File: src/rtl/tinyproc_pkg.sv
// tinyproc_pkg
// Shared definitions for the tinyproc core and its program loader:
// instruction/program-memory geometry, the loader frame header byte,
// the loader state type and the opcode field values the core decodes.
package tinyproc_pkg;

   localparam int INSTR_WIDTH   = 11;
   localparam int PM_ADDR_WIDTH = 8;
   localparam logic [7:0] SYNC_BYTE = 8'hA5;

   // Number of instruction bits carried by the HI byte of a word pair.
   localparam int HI_BITS = INSTR_WIDTH - 8;

   typedef enum logic [2:0] {
      S_IDLE,
      S_COUNT,
      S_HI,
      S_LO,
      S_CHECK,
      S_DONE,
      S_ERROR
   } loader_state_t;

   // Opcode field (word[10:8]) values used by the core's decoder.
   localparam logic [2:0] OP_NOP = 3'd0;
   localparam logic [2:0] OP_LDI = 3'd1;
   localparam logic [2:0] OP_ADD = 3'd2;
   localparam logic [2:0] OP_SUB = 3'd3;
   localparam logic [2:0] OP_LD  = 3'd4;
   localparam logic [2:0] OP_ST  = 3'd5;
   localparam logic [2:0] OP_JMP = 3'd6;
   localparam logic [2:0] OP_JZ  = 3'd7;

endpackage

File: src/rtl/tinyproc_loader_if.sv
// tinyproc_loader_if
// Groups the loader's byte-stream handshake, program-memory write port and
// status outputs.
//   in_valid/in_data  : byte source -> loader
//   in_ready          : loader -> byte source
//   pm_we/addr/wdata  : loader -> program memory (one-cycle write pulse)
//   cpu_run           : 1 = core may execute
//   load_error        : last frame rejected
// Modport slave is the loader; modport master is the environment around it.
interface tinyproc_loader_if;
   import tinyproc_pkg::*;

   logic                     in_valid;
   logic [7:0]               in_data;
   logic                     in_ready;
   logic                     pm_we;
   logic [PM_ADDR_WIDTH-1:0] pm_addr;
   logic [INSTR_WIDTH-1:0]   pm_wdata;
   logic                     cpu_run;
   logic                     load_error;

   modport master (
      output in_valid, in_data,
      input  in_ready, pm_we, pm_addr, pm_wdata, cpu_run, load_error
   );

   modport slave (
      input  in_valid, in_data,
      output in_ready, pm_we, pm_addr, pm_wdata, cpu_run, load_error
   );

endinterface

File: src/rtl/tinyproc_loader.sv
// tinyproc_loader
// Byte-stream program loader. Parses frames of the form
//   SYNC, COUNT, COUNT x (HI, LO), CHK
// writes each assembled 11-bit word to program memory, verifies the frame
// checksum and releases the core (cpu_run) only after a good frame.
// Ports:
//   clk   : clock, all state on posedge
//   reset : asynchronous active-high reset
//   bus   : tinyproc_loader_if.slave (byte stream in, program-memory write
//           port, cpu_run and load_error status out)
module tinyproc_loader
   import tinyproc_pkg::*;
(
   input logic              clk,
   input logic              reset,
   tinyproc_loader_if.slave bus
);

   localparam logic [PM_ADDR_WIDTH:0] ADDR_ONE = 1;

   loader_state_t            state;
   logic                     ready_q;
   logic                     we_q;
   logic [PM_ADDR_WIDTH-1:0] waddr_q;
   logic [INSTR_WIDTH-1:0]   wdata_q;
   logic                     run_q;
   logic                     err_q;

   // One bit wider than the memory address so a COUNT of 0 (256 words)
   // is representable and the terminal compare works.
   logic [PM_ADDR_WIDTH:0]   word_count;
   logic [PM_ADDR_WIDTH:0]   addr;
   logic [7:0]               sum;
   logic [HI_BITS-1:0]       hi_q;

   logic                     accept;
   logic [PM_ADDR_WIDTH:0]   addr_inc;
   logic [7:0]               byte_sum;

   assign accept   = bus.in_valid && ready_q;
   assign addr_inc = addr + ADDR_ONE;
   assign byte_sum = sum + bus.in_data;

   assign bus.in_ready   = ready_q;
   assign bus.pm_we      = we_q;
   assign bus.pm_addr    = waddr_q;
   assign bus.pm_wdata   = wdata_q;
   assign bus.cpu_run    = run_q;
   assign bus.load_error = err_q;

   // Frame parser. Every output is registered here; the write strobe is
   // cleared each cycle so it only ever pulses for the cycle after a LO byte.
   // in_ready only drops on entry to DONE, which is left solely by reset.
   always_ff @(posedge clk or posedge reset) begin
      if (reset) begin
         state      <= S_IDLE;
         ready_q    <= 1'b1;
         we_q       <= 1'b0;
         waddr_q    <= '0;
         wdata_q    <= '0;
         run_q      <= 1'b0;
         err_q      <= 1'b0;
         word_count <= '0;
         addr       <= '0;
         sum        <= '0;
         hi_q       <= '0;
      end else begin
         we_q <= 1'b0;
         if (accept) begin
            case (state)
               S_IDLE, S_ERROR: begin
                  if (bus.in_data == SYNC_BYTE) begin
                     err_q <= 1'b0;
                     state <= S_COUNT;
                  end
               end
               S_COUNT: begin
                  // A zero count byte means a full 256-word image.
                  word_count <= {(bus.in_data == 8'd0), bus.in_data};
                  addr       <= '0;
                  sum        <= '0;
                  state      <= S_HI;
               end
               S_HI: begin
                  if (bus.in_data[7:HI_BITS] != '0) begin
                     err_q <= 1'b1;
                     run_q <= 1'b0;
                     state <= S_ERROR;
                  end else begin
                     hi_q  <= bus.in_data[HI_BITS-1:0];
                     sum   <= byte_sum;
                     state <= S_LO;
                  end
               end
               S_LO: begin
                  sum     <= byte_sum;
                  we_q    <= 1'b1;
                  waddr_q <= addr[PM_ADDR_WIDTH-1:0];
                  wdata_q <= {hi_q, bus.in_data};
                  addr    <= addr_inc;
                  state   <= (addr_inc == word_count) ? S_CHECK : S_HI;
               end
               S_CHECK: begin
                  if (byte_sum == 8'd0) begin
                     run_q   <= 1'b1;
                     ready_q <= 1'b0;
                     state   <= S_DONE;
                  end else begin
                     err_q <= 1'b1;
                     run_q <= 1'b0;
                     state <= S_ERROR;
                  end
               end
               default: begin
                  state <= state;
               end
            endcase
         end
      end
   end

endmodule

File: src/flat_wrapper.sv
// flat-port wrapper written by rule: the top's interface ports become plain ports
module tinyproc_loader_flat import tinyproc_pkg::*;
  (clk, reset, bus_in_valid, bus_in_data, bus_in_ready, bus_pm_we, bus_pm_addr, bus_pm_wdata, bus_cpu_run, bus_load_error);
  tinyproc_loader_if bus_i ();
  input logic clk;
  input logic reset;
  input wire logic [$bits(bus_i.in_valid)-1:0] bus_in_valid;
  input wire logic [$bits(bus_i.in_data)-1:0] bus_in_data;
  output wire logic [$bits(bus_i.in_ready)-1:0] bus_in_ready;
  output wire logic [$bits(bus_i.pm_we)-1:0] bus_pm_we;
  output wire logic [$bits(bus_i.pm_addr)-1:0] bus_pm_addr;
  output wire logic [$bits(bus_i.pm_wdata)-1:0] bus_pm_wdata;
  output wire logic [$bits(bus_i.cpu_run)-1:0] bus_cpu_run;
  output wire logic [$bits(bus_i.load_error)-1:0] bus_load_error;
  assign bus_i.in_valid = bus_in_valid;
  assign bus_i.in_data = bus_in_data;
  assign bus_in_ready = bus_i.in_ready;
  assign bus_pm_we = bus_i.pm_we;
  assign bus_pm_addr = bus_i.pm_addr;
  assign bus_pm_wdata = bus_i.pm_wdata;
  assign bus_cpu_run = bus_i.cpu_run;
  assign bus_load_error = bus_i.load_error;
  tinyproc_loader u_core (.clk(clk), .reset(reset), .bus(bus_i));
endmodule
File: config.mk
export PLATFORM = asap7
export DESIGN_NAME = tinyproc_loader_flat
export DESIGN_NICKNAME = d
export VERILOG_FILES = /design/src/rtl/tinyproc_pkg.sv /design/src/rtl/tinyproc_loader_if.sv /design/src/rtl/tinyproc_loader.sv /design/src/flat_wrapper.sv
export SDC_FILE = /design/constraint.sdc
export NUM_CORES = 1
export LEC_CHECK = 0
export ABC_AREA = 0
export BUFFER_PORTS_ARGS = -buffer_cell BUFx2_ASAP7_75t_R
export CAP_MARGIN = 20
export CORE_MARGIN = 1.2
export CORE_UTILIZATION = 30
export CORNER = BC
export DETAILED_ROUTE_END_ITERATION = 10
export GPL_ROUTABILITY_DRIVEN = 1
export GPL_TIMING_DRIVEN = 0
export HOLD_SLACK_MARGIN = 8.0
export PLACE_DENSITY = 0.46
export SYNTH_ARGS = -nofsm -noshare
export SYNTH_HDL_FRONTEND = slang
export SYNTH_SLANG_ARGS = --single-unit
export TNS_END_PERCENT = 30
File: constraint.sdc
# times in ps, capacitances in fF
create_clock -name clk -period 309 [get_ports clk]
set_clock_uncertainty 15 [all_clocks]
set_input_delay 61.8 -clock clk [delete_from_list [all_inputs] [get_ports clk]]
set_output_delay 61.8 -clock clk [all_outputs]
set_load 2 [all_outputs]
# Yosys cells after proc, flatten, opt, wreduce, memory -nomap -nowiden
# Index checks and enable logic that the tools add are counted.
[op_classes]
n_addsub = 2
eq_ne = 11
muxes = 17
bitwise_logic = 1
n_reduce_logical = 20
[op_table]
columns = ["op", "count"]
rows = [
  ["$pmux W8 S3", 1],
  ["$pmux W9 S2", 1],
  ["$logic_not A8 Y1", 2],
  ["$pmux W3 S5", 1],
  ["$reduce_and A3 Y1", 5],
  ["$reduce_bool A5 Y1", 2],
  ["$add A9 B1 Y9 const B", 1],
  ["$eq A9 B9 Y1", 1],
  ["$mux W3", 3],
  ["$add A8 B8 Y8", 1],
  ["$eq A8 B8 Y1 const B", 1],
  ["$mux W8", 1],
  ["$mux W1", 7],
  ["$eq A3 B2 Y1 const B", 2],
  ["$eq A3 B3 Y1 const B", 2],
  ["$reduce_and A2 Y1", 3],
  ["$reduce_bool A3 Y1", 2],
  ["$reduce_and A5 Y1", 1],
  ["$ne A2 B1 Y1 const B", 2],
  ["$ne A2 B2 Y1 const B", 2],
  ["$reduce_bool A2 Y1", 2],
  ["$eq A3 B1 Y1 const B", 1],
  ["$logic_not A3 Y1", 1],
  ["$pmux W1 S3", 1],
  ["other kinds (5)", 5],
]
[word_totals]
regBits = 55
input_bits = 11
out_inout_bits = 23
word_cells = 62

# Longest topological paths before layout
# Gate-level depths: netlist of the first run.
[logic_depth]
depth_word = 4
ltp_mapped = 10
mapped_depth_nobuf = 10

# Worst setup path before layout of the first run
# Ideal clock, no wire load.
[synth_timing]
path_kind = "input port to flip-flop"
start = "in bus_in_data[0]"
end = "reg u_core.state[0]"
setup_time_ps = 14.7
arrival_ps = 271.2
required_time_ps = 279.3
slack_ps = 8.2
cell_stages = 10
n_path_buf = 0
path_cell_list = "INVx1 > NOR2x1 > FAx1 > XNOR2x2 > XNOR2x2 > AOI21x1 > OA211x2 > OA211x2 > AND5x2 > OA22x2"
[synth_between]
elab_chain_cells = 4
elab_cells_between_ends = 7
classes_between = "add/sub: 1; eq/ne: 2; mux: 2; reduce/logical: 2"
[synth_rtl]
columns = ["element", "line_no", "source"]
rows = [
  ["from (decl)", "flat_wrapper.sv:8", "input wire logic [$bits(bus_i.in_data)-1:0] bus_in_data;"],
  ["$add A8 B8 Y8", "tinyproc_loader.sv:42", "assign byte_sum = sum + bus.in_data;"],
  ["$logic_not A8 Y1", "tinyproc_loader.sv:104", "if (byte_sum == 8'd0) begin"],
  ["$mux W2", "tinyproc_loader.sv:104", ""],
  ["$pmux W3 S5", "tinyproc_loader.sv:70", "case (state)"],
  ["to (signal assigned)", "tinyproc_loader.sv:101", "state <= (addr_inc == word_count) ? S_CHECK : S_HI;"],
  ["to (signal assigned)", "tinyproc_loader.sv:115", "state <= state;"],
  ["to (decl)", "tinyproc_loader.sv:21", "loader_state_t state;"],
]
# Parallel ways exist; a longest one is shown, timed or not.
# A chain may end at the register's enable or synchronous reset.

# Worst setup path in the final report of the first run
[layout_timing]
start = "reg u_core.addr[2]"
end = "reg u_core.state[1]"
[layout_between]
elab_chain_cells = 4
[layout_rtl]
columns = ["element", "line_no", "source"]
rows = [
  ["from (decl)", "tinyproc_loader.sv:32", "logic [PM_ADDR_WIDTH:0] addr;"],
  ["from (signal assigned)", "tinyproc_loader.sv:100", "addr <= addr_inc;"],
  ["$add A9 B1 Y9", "tinyproc_loader.sv:41", "assign addr_inc = addr + ADDR_ONE;"],
  ["$eq A9 B9 Y1", "tinyproc_loader.sv:101", ""],
  ["$mux W3", "tinyproc_loader.sv:101", ""],
  ["$pmux W3 S5", "tinyproc_loader.sv:70", ""],
]
# Every way passes these cells.

==> flow_metrics.py, run 1 <==
metrics = {
    "setup_path": {
        "crit_fanout": 8,
        "arrival_ps": 318,
        "required_ps": 329,
        "critPathTopFamily": "simple AND/OR/NAND/NOR gates",
        "crit_buf_inv": 1,
        "worst_setup_path_end_kind": "register",
        "cp_common_cell": "OR3x1",
        "slowest_stage": "DFFASRHQNx1",
        "slowest_delay_ps": 46,
        "path_cells": "BUFx6f, OR4x2, OR3x1, OR3x2, OR3x1, OA211x2, AND5x1, AO21x2, NAND3x2",
        "cp-start-kind": "register",
        "crit_type": "register to register",
    },
    "logic_synthesis": {
        "synthArstFlopShare": 1.00,
        "syn-cell-area_um2": 49.8,
        "syn_avg_cell_area_um2": 0.140,
        "synth_warnings": 1,
        "ys_types": 44,
        "yosys_register_bits": 55,
        "yosysSeqAreaShare": 0.419,
        "netlist_instances": 356,
        "ys.flop_type": "DFFASRHQNx1",
    },
    "floorplanning": {
        "die_w_um": 15.3,
        "ios": 34,
        "fp.coreArea_um2": 162,
        "fp.dieArea_um2": 234,
        "die_h_um": 15.3,
        "initial_utilization": 0.307,
        "rows": 47,
    },
    "final_layout": {
        "layout-drive-gt1-share": 0.347,
        "area_delta_synth_final_pct": 18.5,
        "fin_util": 0.363,
        "antenna_cells": 0,
        "final_cells": 547,
        "nets": 464,
        "nFillCells": 833,
    },
    "status": {
        "status": "completed",
    },
    "clocking": {
        "cts_tree": "done",
        "numClockSinks": 55,
        "clk_pin_slew_ps": 27,
        "cts.root.buffer_cell": "BUFx4",
        "cts_setup_buffers": 0,
        "clock_path_buffers": 2,
        "clk_latency_ps": 48,
        "cts_buffers": 5,
        "cts_resized": 0,
        "holdBufCountCts": 1,
        "htreeDepth": 2,
    },
    "global_routing": {
        "grt_overflow": 0,
        "grt_pass1_vias": 3294,
        "track_usage": 0.0588,
        "grt_max_degree": 31,
        "grt_pass1_wl_um": 1720,
    },
    "sta": {
        "drv_slew": 0,
        "setup_viol_count_final": 0,
        "hold_violations": 0,
        "rsz0062_at_grt": "no",
        "maxSlewHeadroom": 0.680,
        "fin_tns_setup_ps": 0,
        "period_needed_ps": 298,
        "worstMarginPinSlew_ps": 102,
        "max_clock_freq_mhz": 3350,
        "whs_ps": 14.0,
        "layout_setup_ws_ps": 10.9,
        "timing.final.crit_share": 0.965,
    },
    "drt": {
        "firstDrtPassIters": 3,
        "vias": 3533,
        "post_drt_via_cell_ratio": 6.46,
        "wl_per_cell_um": 1.98,
        "antenna_left": 0,
        "drc": 0,
        "drt_iter0_drc": 67,
        "routed_wirelength_um": 1080,
    },
    "placed_design": {
        "gp_congestion": 0.520,
        "portBuffers": 33,
        "pre_cts_slack_ps": -29.3,
        "dp_hpwl_um": 795,
        "placed_cells": 538,
    },
    "power": {
        "p_leak_nw": 30.8,
        "p_per_area_nw_per_um2": 26600,
        "ir_drop_uv": 4040,
    },
    "worst_hold_path": {
        "hold_class": "input pin to async pin",
    },
    "run": {
        "maxCapViolations": 0,
    },
}
## cells in the mapped netlist (3+ instances only)
library cell   n  area (um2)
AND2x2         8       0.700
AND3x1        11       0.962
AND4x1         3       0.306
AO21x1        20        1.75
AO22x1         3       0.394
AOI21x1        6       0.700
BUFx2         12       0.875
DFFASRHQNx1   55        20.8
INVx1         57        2.49
MAJx2          4       0.525
NAND2x1       26        2.27
NOR2x1         8       0.700
OA211x2       10        1.17
OA21x2        35        3.57
OAI21x1        8       0.933
OAI22x1        7        1.02
OR3x1         25        2.19
XNOR2x2       20        3.21
XOR2x2         4       0.642
## report_power, final
group | total, mW | leakage, nW | switching, mW | internal, mW
logic | 0.894 | 23.4 | 0.435 | 0.460
clock network | 0.159 | 0.693 | 0.108 | 0.0507
registers | 0.519 | 6.63 | 0.0834 | 0.436
total | 1.57 | 30.8 | 0.626 | 0.946
## worst reg2reg max path, stage delays in order (launching register included)
cell and delay, ps:
DFFASRHQNx1 46, BUFx6f 18, OR4x2 43, OR3x1 30, OR3x2 32, OR3x1 22, OA211x2 27, AND5x1 18
AO21x2 22, NAND3x2 11
## layout by cell type, fill, tap and decap left out, types with 5 or more instances in the layout
cell	instances
NAND2x1	26
AND3x1	11
INVx1	56
AND2x2	8
OAI22x1	7
OA211x2	10
OR3x1	25
OA21x2	35
XNOR2x2	20
BUFx4	5
OAI21x1	8
BUFx2	46
DFFASRHQNx1	55
AO21x1	20
NOR2x1	8
AOI21x1	6
TIEHIx1	55
## worst paths after layout
kind	from	end	slack [ps]	cells past startpoint
min in group clk	bus_in_valid	u_core.bus.in_ready	15	3
max	u_core.addr[2]	u_core.state[1]	11	9
min	reset	u_core.hi_q[1]	14	2
min reg2reg	u_core.bus.load_error	u_core.bus.load_error	25	1
max in group asynchronous	reset	u_core.bus.pm_addr[0]	206	3
max reg2reg	u_core.addr[2]	u_core.state[1]	11	9
## cells by family after synthesis
group           synth area share
compound gates             0.225
xor+xnor                  0.0773
fa+ha+maj                 0.0146
buf+inv                   0.0776
flops                      0.419
other cells             0.000878
simple gates               0.186
## metrics by stage
| stage | total power, mW | area [um2] |
|---|---|---|
| 2_1_floorplan | 1.28 | 52.2 |
| 3_3_place_gp | 1.42 | 57.3 |
| 3_5_place_dp | 1.43 | 57.6 |
| 4_1_cts | 1.58 | 59.0 |
| 5_1_grt | 1.64 | 59.0 |
| 6_report | 1.57 | 59.0 |
## routing by layer
metal  GRT usage  up-vias  wire length [um]
M5        0.0121        0                20
M4        0.0181       25                57
M6             0        0                 0
M1             -     1336                 -
M7             0        -                 0
M2         0.137     2051               466
M3         0.118      121               537
## registers in the layout, indices dropped and copies added (netlist names)
| name | flops |
|---|---|
| u_core.bus.pm_addr | 8 |
| u_core.sum | 8 |
| u_core.bus.load_error | 1 |
| u_core.bus.pm_wdata | 11 |
| u_core.bus.cpu_run | 1 |
| u_core.state | 3 |
| u_core.word_count | 9 |
| u_core.addr | 9 |
| u_core.bus.pm_we | 1 |
| u_core.hi_q | 3 |
| u_core.bus.in_ready | 1 |
## cell type report
type / count / area, um2 / area share
buffer: 16 / 1.31 / 0.0222
clock buffer: 5 / 0.510 / 0.00864
clock inverter: 3 / 0.802 / 0.0136
inverter: 58 / 2.57 / 0.0435
multi-input combinational: 226 / 25.0 / 0.424
sequential: 55 / 20.8 / 0.353
tap: 94 / 2.74 / 0.0464
tie: 55 / 2.41 / 0.0408
timing repair buffer: 35 / 2.80 / 0.0474
Power figures use the tool's default switching activity.
==> run 2: changes to the inputs <==
--- a/config.mk
+++ b/config.mk
@@ -9,13 +9,13 @@
 export BUFFER_PORTS_ARGS = -buffer_cell BUFx2_ASAP7_75t_R
 export CAP_MARGIN = 20
 export CORE_MARGIN = 1.2
-export CORE_UTILIZATION = 30
+export CORE_UTILIZATION = 60
 export CORNER = BC
 export DETAILED_ROUTE_END_ITERATION = 10
 export GPL_ROUTABILITY_DRIVEN = 1
 export GPL_TIMING_DRIVEN = 0
 export HOLD_SLACK_MARGIN = 8.0
-export PLACE_DENSITY = 0.46
+export PLACE_DENSITY = 0.8
 export SYNTH_ARGS = -nofsm -noshare
 export SYNTH_HDL_FRONTEND = slang
 export SYNTH_SLANG_ARGS = --single-unit
==> flow_metrics.py, run 2 (same netlist as run 1, synthesis figures left out) <==
metrics = {
    "status": {
        "status": "completed",
    },
    "setup_path": {
        "r2r-start": "u_core.addr[2]",
        "worst_setup_path_end_kind": "register",
        "path_cells": "BUFx6f, OR4x2, OR3x1, OR3x2, OR3x1, OA211x2, AND5x1, AO21x2, NAND3x2",
        "arrival_ps": 316,
        "slowest_stage": "DFFASRHQNx1",
        "crit_type": "register to register",
        "cp_common_cell": "OR3x1",
        "required_ps": 324,
        "crit_fanout": 8,
        "r2r_setup_slack_ps": 8,
        "r2r_end": "u_core.state[1]",
        "rr_worst_depth": 9,
        "crit_start": "u_core.addr[2]",
        "cp-start-kind": "register",
        "slowest_delay_ps": 49,
    },
    "global_routing": {
        "track_usage": 0.0860,
        "grt_overflow": 0,
        "grt_max_degree": 23,
        "grt_pass1_wl_um": 1520,
        "grt_pass1_vias": 3255,
    },
    "sta": {
        "setup_viol_count_final": 0,
        "worstMarginPinSlew_ps": 114,
        "rsz0062_at_grt": "no",
        "timing.final.crit_share": 0.975,
        "drv_slew": 0,
        "maxSlewHeadroom": 0.645,
        "max_clock_freq_mhz": 3320,
        "hold_violations": 0,
        "period_needed_ps": 301,
    },
    "floorplanning": {
        "die_w_um": 11.5,
        "fp.coreArea_um2": 80.4,
        "die_h_um": 11.5,
        "rows": 33,
        "initial_utilization": 0.620,
        "fp.dieArea_um2": 132,
        "ios": 34,
    },
    "final_layout": {
        "final_common_cell": "INVx1",
        "area_delta_synth_final_pct": 15.9,
        "largest_reg_flops": 11,
        "register_area_um2": 20.8,
        "layout-drive-gt1-share": 0.346,
        "nets": 465,
        "antenna_cells": 0,
        "nFillCells": 418,
        "fin_util": 0.718,
        "most-common-layout-cells": "57 x INVx1, 55 x DFFASRHQNx1, 55 x TIEHIx1",
        "multiInputGateArea_um2": 25.0,
    },
    "clocking": {
        "cts_resized": 0,
        "cts_tree": "done",
        "clock_path_buffers": 2,
        "numClockSinks": 55,
        "cts_buffers": 5,
        "clk_latency_ps": 46,
        "cts.root.buffer_cell": "BUFx2",
        "clk_pin_slew_ps": 40,
        "htreeDepth": 2,
    },
    "drt": {
        "routed_wirelength_um": 937,
        "drc": 0,
        "wl_per_cell_um": 1.80,
        "antenna_left": 0,
        "vias": 3568,
        "firstDrtPassIters": 4,
        "post_drt_via_cell_ratio": 6.86,
        "drt_iter0_drc": 134,
    },
    "worst_hold_path": {
        "worstHoldPathCells": 3,
        "hold_end": "u_core.bus.in_ready",
        "hold_class": "input pin to register",
        "worstHoldStart": "bus_in_valid",
    },
    "power": {
        "p_leak_nw": 30.7,
        "ir_drop_uv": 6020,
        "p_per_area_nw_per_um2": 26600,
        "total_power_mw": 1.54,
    },
    "run": {
        "maxCapViolations": 0,
    },
    "placed_design": {
        "dp_hpwl_um": 720,
        "gp_congestion": 0.590,
        "portBuffers": 33,
    },
}
==> run 2: cell types whose count changed in the layout (fill, tap and decap cells not counted), sizes merged <==
cell	change
BUF	+2
CKINVDC	-2
INV	+1
==> run 2: where the power goes <==
part	leakage (nW)	internal, mW	switching [mW]
Combinational	23.6	0.461	0.435
Sequential	6.63	0.436	0.0853
Clock	0.408	0.0319	0.0891
==> run 2: stage by stage <==
step                      setup TNS, ps  setup WS [ps]  cells  hold slack, ps  cell area [um2]
after floorplan                       0           8.15    410            23.0             52.2
after global placement             -101          -24.5    509            24.3             56.5
after detailed placement           -110          -26.1    511            25.2             57.0
after CTS                             0           10.6    520            17.4             57.7
after global routing                  0           4.49    520            15.6             57.7
final                                 0           7.60    520            18.9             57.7
==> run 2: worst max-delay path, delay by kind of cell (launching register included) <==
family,cells,cell delay (ps)
flops,1,49
simple gates,6,153
buf+inv,1,19
compound gates,2,48
==> run 2: worst max path at each step <==
stage                           end  depth (start not counted)
finish              u_core.state[1]                          9
global route        u_core.state[1]                          9
CTS                 u_core.state[1]                          9
detailed placement  u_core.state[0]                         11
global placement    u_core.state[0]                         11
floorplan           u_core.state[0]                         10
==> run 2: layout make-up <==
type	instances	share of cell area
flip-flops and latches	55	0.361
plain buffers	16	0.0227
well taps	66	0.0333
inverters	58	0.0442
tie cells	55	0.0417
clock inverters	2	0.00328
clock buffers	6	0.00758
multi-input cells	226	0.434
repair buffers	36	0.0520
==> run 2: what timing repair did <==
action,CTS,global route
endpoints found under the hold margin,1,0
endpoints found under the setup margin,0,0
setup buffers,0,0
hold buffers,1,0
==> run 2: metal layers <==
| layer | GRT usage | routed length, um | vias to the layer above |
|---|---|---|---|
| M1 | - | - | 1337 |
| M2 | 0.202 | 346 | 1990 |
| M3 | 0.177 | 479 | 214 |
| M4 | 0.0226 | 88 | 27 |
| M5 | 0.0187 | 24 | 0 |
| M6 | 0 | 0 | 0 |
| M7 | 0 | 0 | - |
==> run 3: changes to the inputs <==
--- a/config.mk
+++ b/config.mk
@@ -19,4 +19,4 @@
 export SYNTH_ARGS = -nofsm -noshare
 export SYNTH_HDL_FRONTEND = slang
 export SYNTH_SLANG_ARGS = --single-unit
-export TNS_END_PERCENT = 30
+export TNS_END_PERCENT = 50
==> constraint.sdc (replaced) <==
# times in ps, capacitances in fF
create_clock -name clk -period 309 [get_ports clk]
set_clock_uncertainty 15 [all_clocks]
set_input_delay 30.9 -clock clk [delete_from_list [all_inputs] [get_ports clk]]
set_output_delay 30.9 -clock clk [all_outputs]
set_load 2 [all_outputs]
==> flow_metrics.py, run 3 (same netlist as run 1, synthesis figures left out) <==
metrics = {
    "sta": {
        "hold_violations": 0,
        "worstMarginPinSlew_ps": 113,
        "layout_setup_ws_ps": 7.42,
        "drv_slew": 0,
        "timing.final.crit_share": 0.976,
        "maxSlewHeadroom": 0.646,
        "setup_viol_count_final": 0,
        "fin_tns_setup_ps": 0,
        "max_clock_freq_mhz": 3320,
        "rsz0062_at_grt": "no",
        "period_needed_ps": 302,
    },
    "global_routing": {
        "track_usage": 0.0882,
        "use_m4": 0.0226,
        "grt_pass1_vias": 3317,
        "grtUsagem2": 0.208,
        "grt_overflow": 0,
        "use_m3": 0.181,
        "grt_max_degree": 23,
        "busiest_layer": "M2",
        "grt_pass1_wl_um": 1560,
    },
    "placed_design": {
        "pre_cts_slack_ps": 4.84,
        "gp_congestion": 0.590,
        "dp_hpwl_um": 720,
        "portBuffers": 33,
    },
    "setup_path": {
        "slowest_delay_ps": 57,
        "crit_buf_inv": 2,
        "required_ps": 325,
        "arrival_ps": 317,
        "cp-start-kind": "register",
        "slowest_stage": "DFFASRHQNx1",
        "path_cells": "INVx1, FAx1, XNOR2x2, XNOR2x2, AOI21x1, OA211x2, OA211x2, AND5x2, AOI21x1, BUFx2",
        "crit_type": "register to register",
        "critPathTopFamily": "compound AO/OA/AOI/OAI gates",
        "worst_setup_path_end_kind": "register",
        "crit_fanout": 4,
    },
    "floorplanning": {
        "fp.dieArea_um2": 132,
        "die_h_um": 11.5,
        "ios": 34,
        "die_w_um": 11.5,
        "initial_utilization": 0.620,
        "rows": 33,
        "fp.coreArea_um2": 80.4,
    },
    "final_layout": {
        "layout-drive-gt1-share": 0.376,
        "final_common_cell": "BUFx2",
        "most-common-layout-cells": "72 x BUFx2, 57 x INVx1, 55 x DFFASRHQNx1, 55 x TIEHIx1, 35 x OA21x2",
        "largest_reg_flops": 11,
        "area_delta_synth_final_pct": 19.2,
        "fin_util": 0.739,
        "nets": 487,
        "antenna_cells": 0,
    },
    "drt": {
        "post_drt_via_cell_ratio": 6.85,
        "routed_wirelength_um": 962,
        "vias": 3711,
        "drt_iter0_drc": 129,
        "firstDrtPassIters": 4,
        "drc": 0,
        "wl_per_cell_um": 1.77,
        "antenna_left": 0,
    },
    "clocking": {
        "htreeDepth": 2,
        "clk_latency_ps": 45,
        "cts_tree": "done",
        "clock_path_buffers": 2,
        "numClockSinks": 55,
        "cts_resized": 0,
        "cts_buffers": 5,
        "clk_pin_slew_ps": 38,
        "cts.root.buffer_cell": "BUFx2",
    },
    "power": {
        "total_power_mw": 1.55,
        "p_per_area_nw_per_um2": 26100,
        "ir_drop_uv": 5890,
        "p_leak_nw": 31.7,
    },
    "run": {
        "maxCapViolations": 0,
    },
    "status": {
        "status": "completed",
    },
    "worst_hold_path": {
        "hold_class": "input pin to register",
    },
}
[run 3: cell count changes in the layout (fill, tap and decap cells not counted)]
cell	before	now
BUFx3	2	4
BUFx2	52	72
[run 3: path summary, 6_finish.rpt]
path	startpoint	endpoint	slack, ps	cells after the start
worst max-delay path	u_core.sum[1]	u_core.bus.in_ready	7	10
worst min-delay path	bus_in_valid	u_core.bus.in_ready	14	5
worst min register to register	u_core.bus.load_error	u_core.bus.load_error	26	1
max in group asynchronous	reset	u_core.bus.in_ready	191	5
worst max register to register	u_core.sum[1]	u_core.bus.in_ready	7	10
min in group asynchronous	reset	u_core.bus.pm_wdata[9]	15	4
[run 3: worst register-to-register path, stage delays in order, from the launching register on]
cell         delay, ps
DFFASRHQNx1         57
INVx1               16
FAx1                28
XNOR2x2             33
XNOR2x2             23
AOI21x1              6
OA211x2             27
OA211x2             31
AND5x2              28
AOI21x1             10
BUFx2               15
[run 3: per-stage QoR]
step / instances / hold slack [ps] / cell area, um2
4_1_cts: 540 / 11.6 / 59.2
3_3_place_gp: 509 / 24.3 / 56.5
6_report: 542 / 13.8 / 59.4
3_5_place_dp: 511 / 25.2 / 57.0
5_1_grt: 542 / 11.3 / 59.4
2_1_floorplan: 410 / 11.2 / 52.2
[run 3: timing repair]
action,4_1_cts,5_1_grt
setup buffers,0,2
setup endpoints to repair,0,1
hold buffers,21,0
endpoints found under the hold margin,33,0
[run 3: report_power, final]
| group | switching, mW | internal (mW) | leakage [nW] |
|---|---|---|---|
| clock | 0.0888 | 0.0319 | 0.408 |
| combinational | 0.440 | 0.471 | 24.7 |
| sequential | 0.0834 | 0.436 | 6.63 |
| total | 0.613 | 0.939 | 31.7 |
[run 3: final cells by class]
class                   count  area (um2)
well taps                  66        1.92
plain buffers              16        1.31
tie cells                  55        2.41
inverters                  58        2.55
multi-input cells         226        25.0
clock inverters             2       0.190
clock buffers               6       0.437
repair buffers             58        4.64
flip-flops and latches     55        20.8
fillers                   404        21.0
[run 3: routing by layer]
metal | wire length [um] | vias to the layer above
M6 | 0 | 0
M2 | 349 | 2068
M7 | 0 | -
M5 | 20 | 0
M4 | 94 | 24
M3 | 498 | 238
M1 | - | 1381
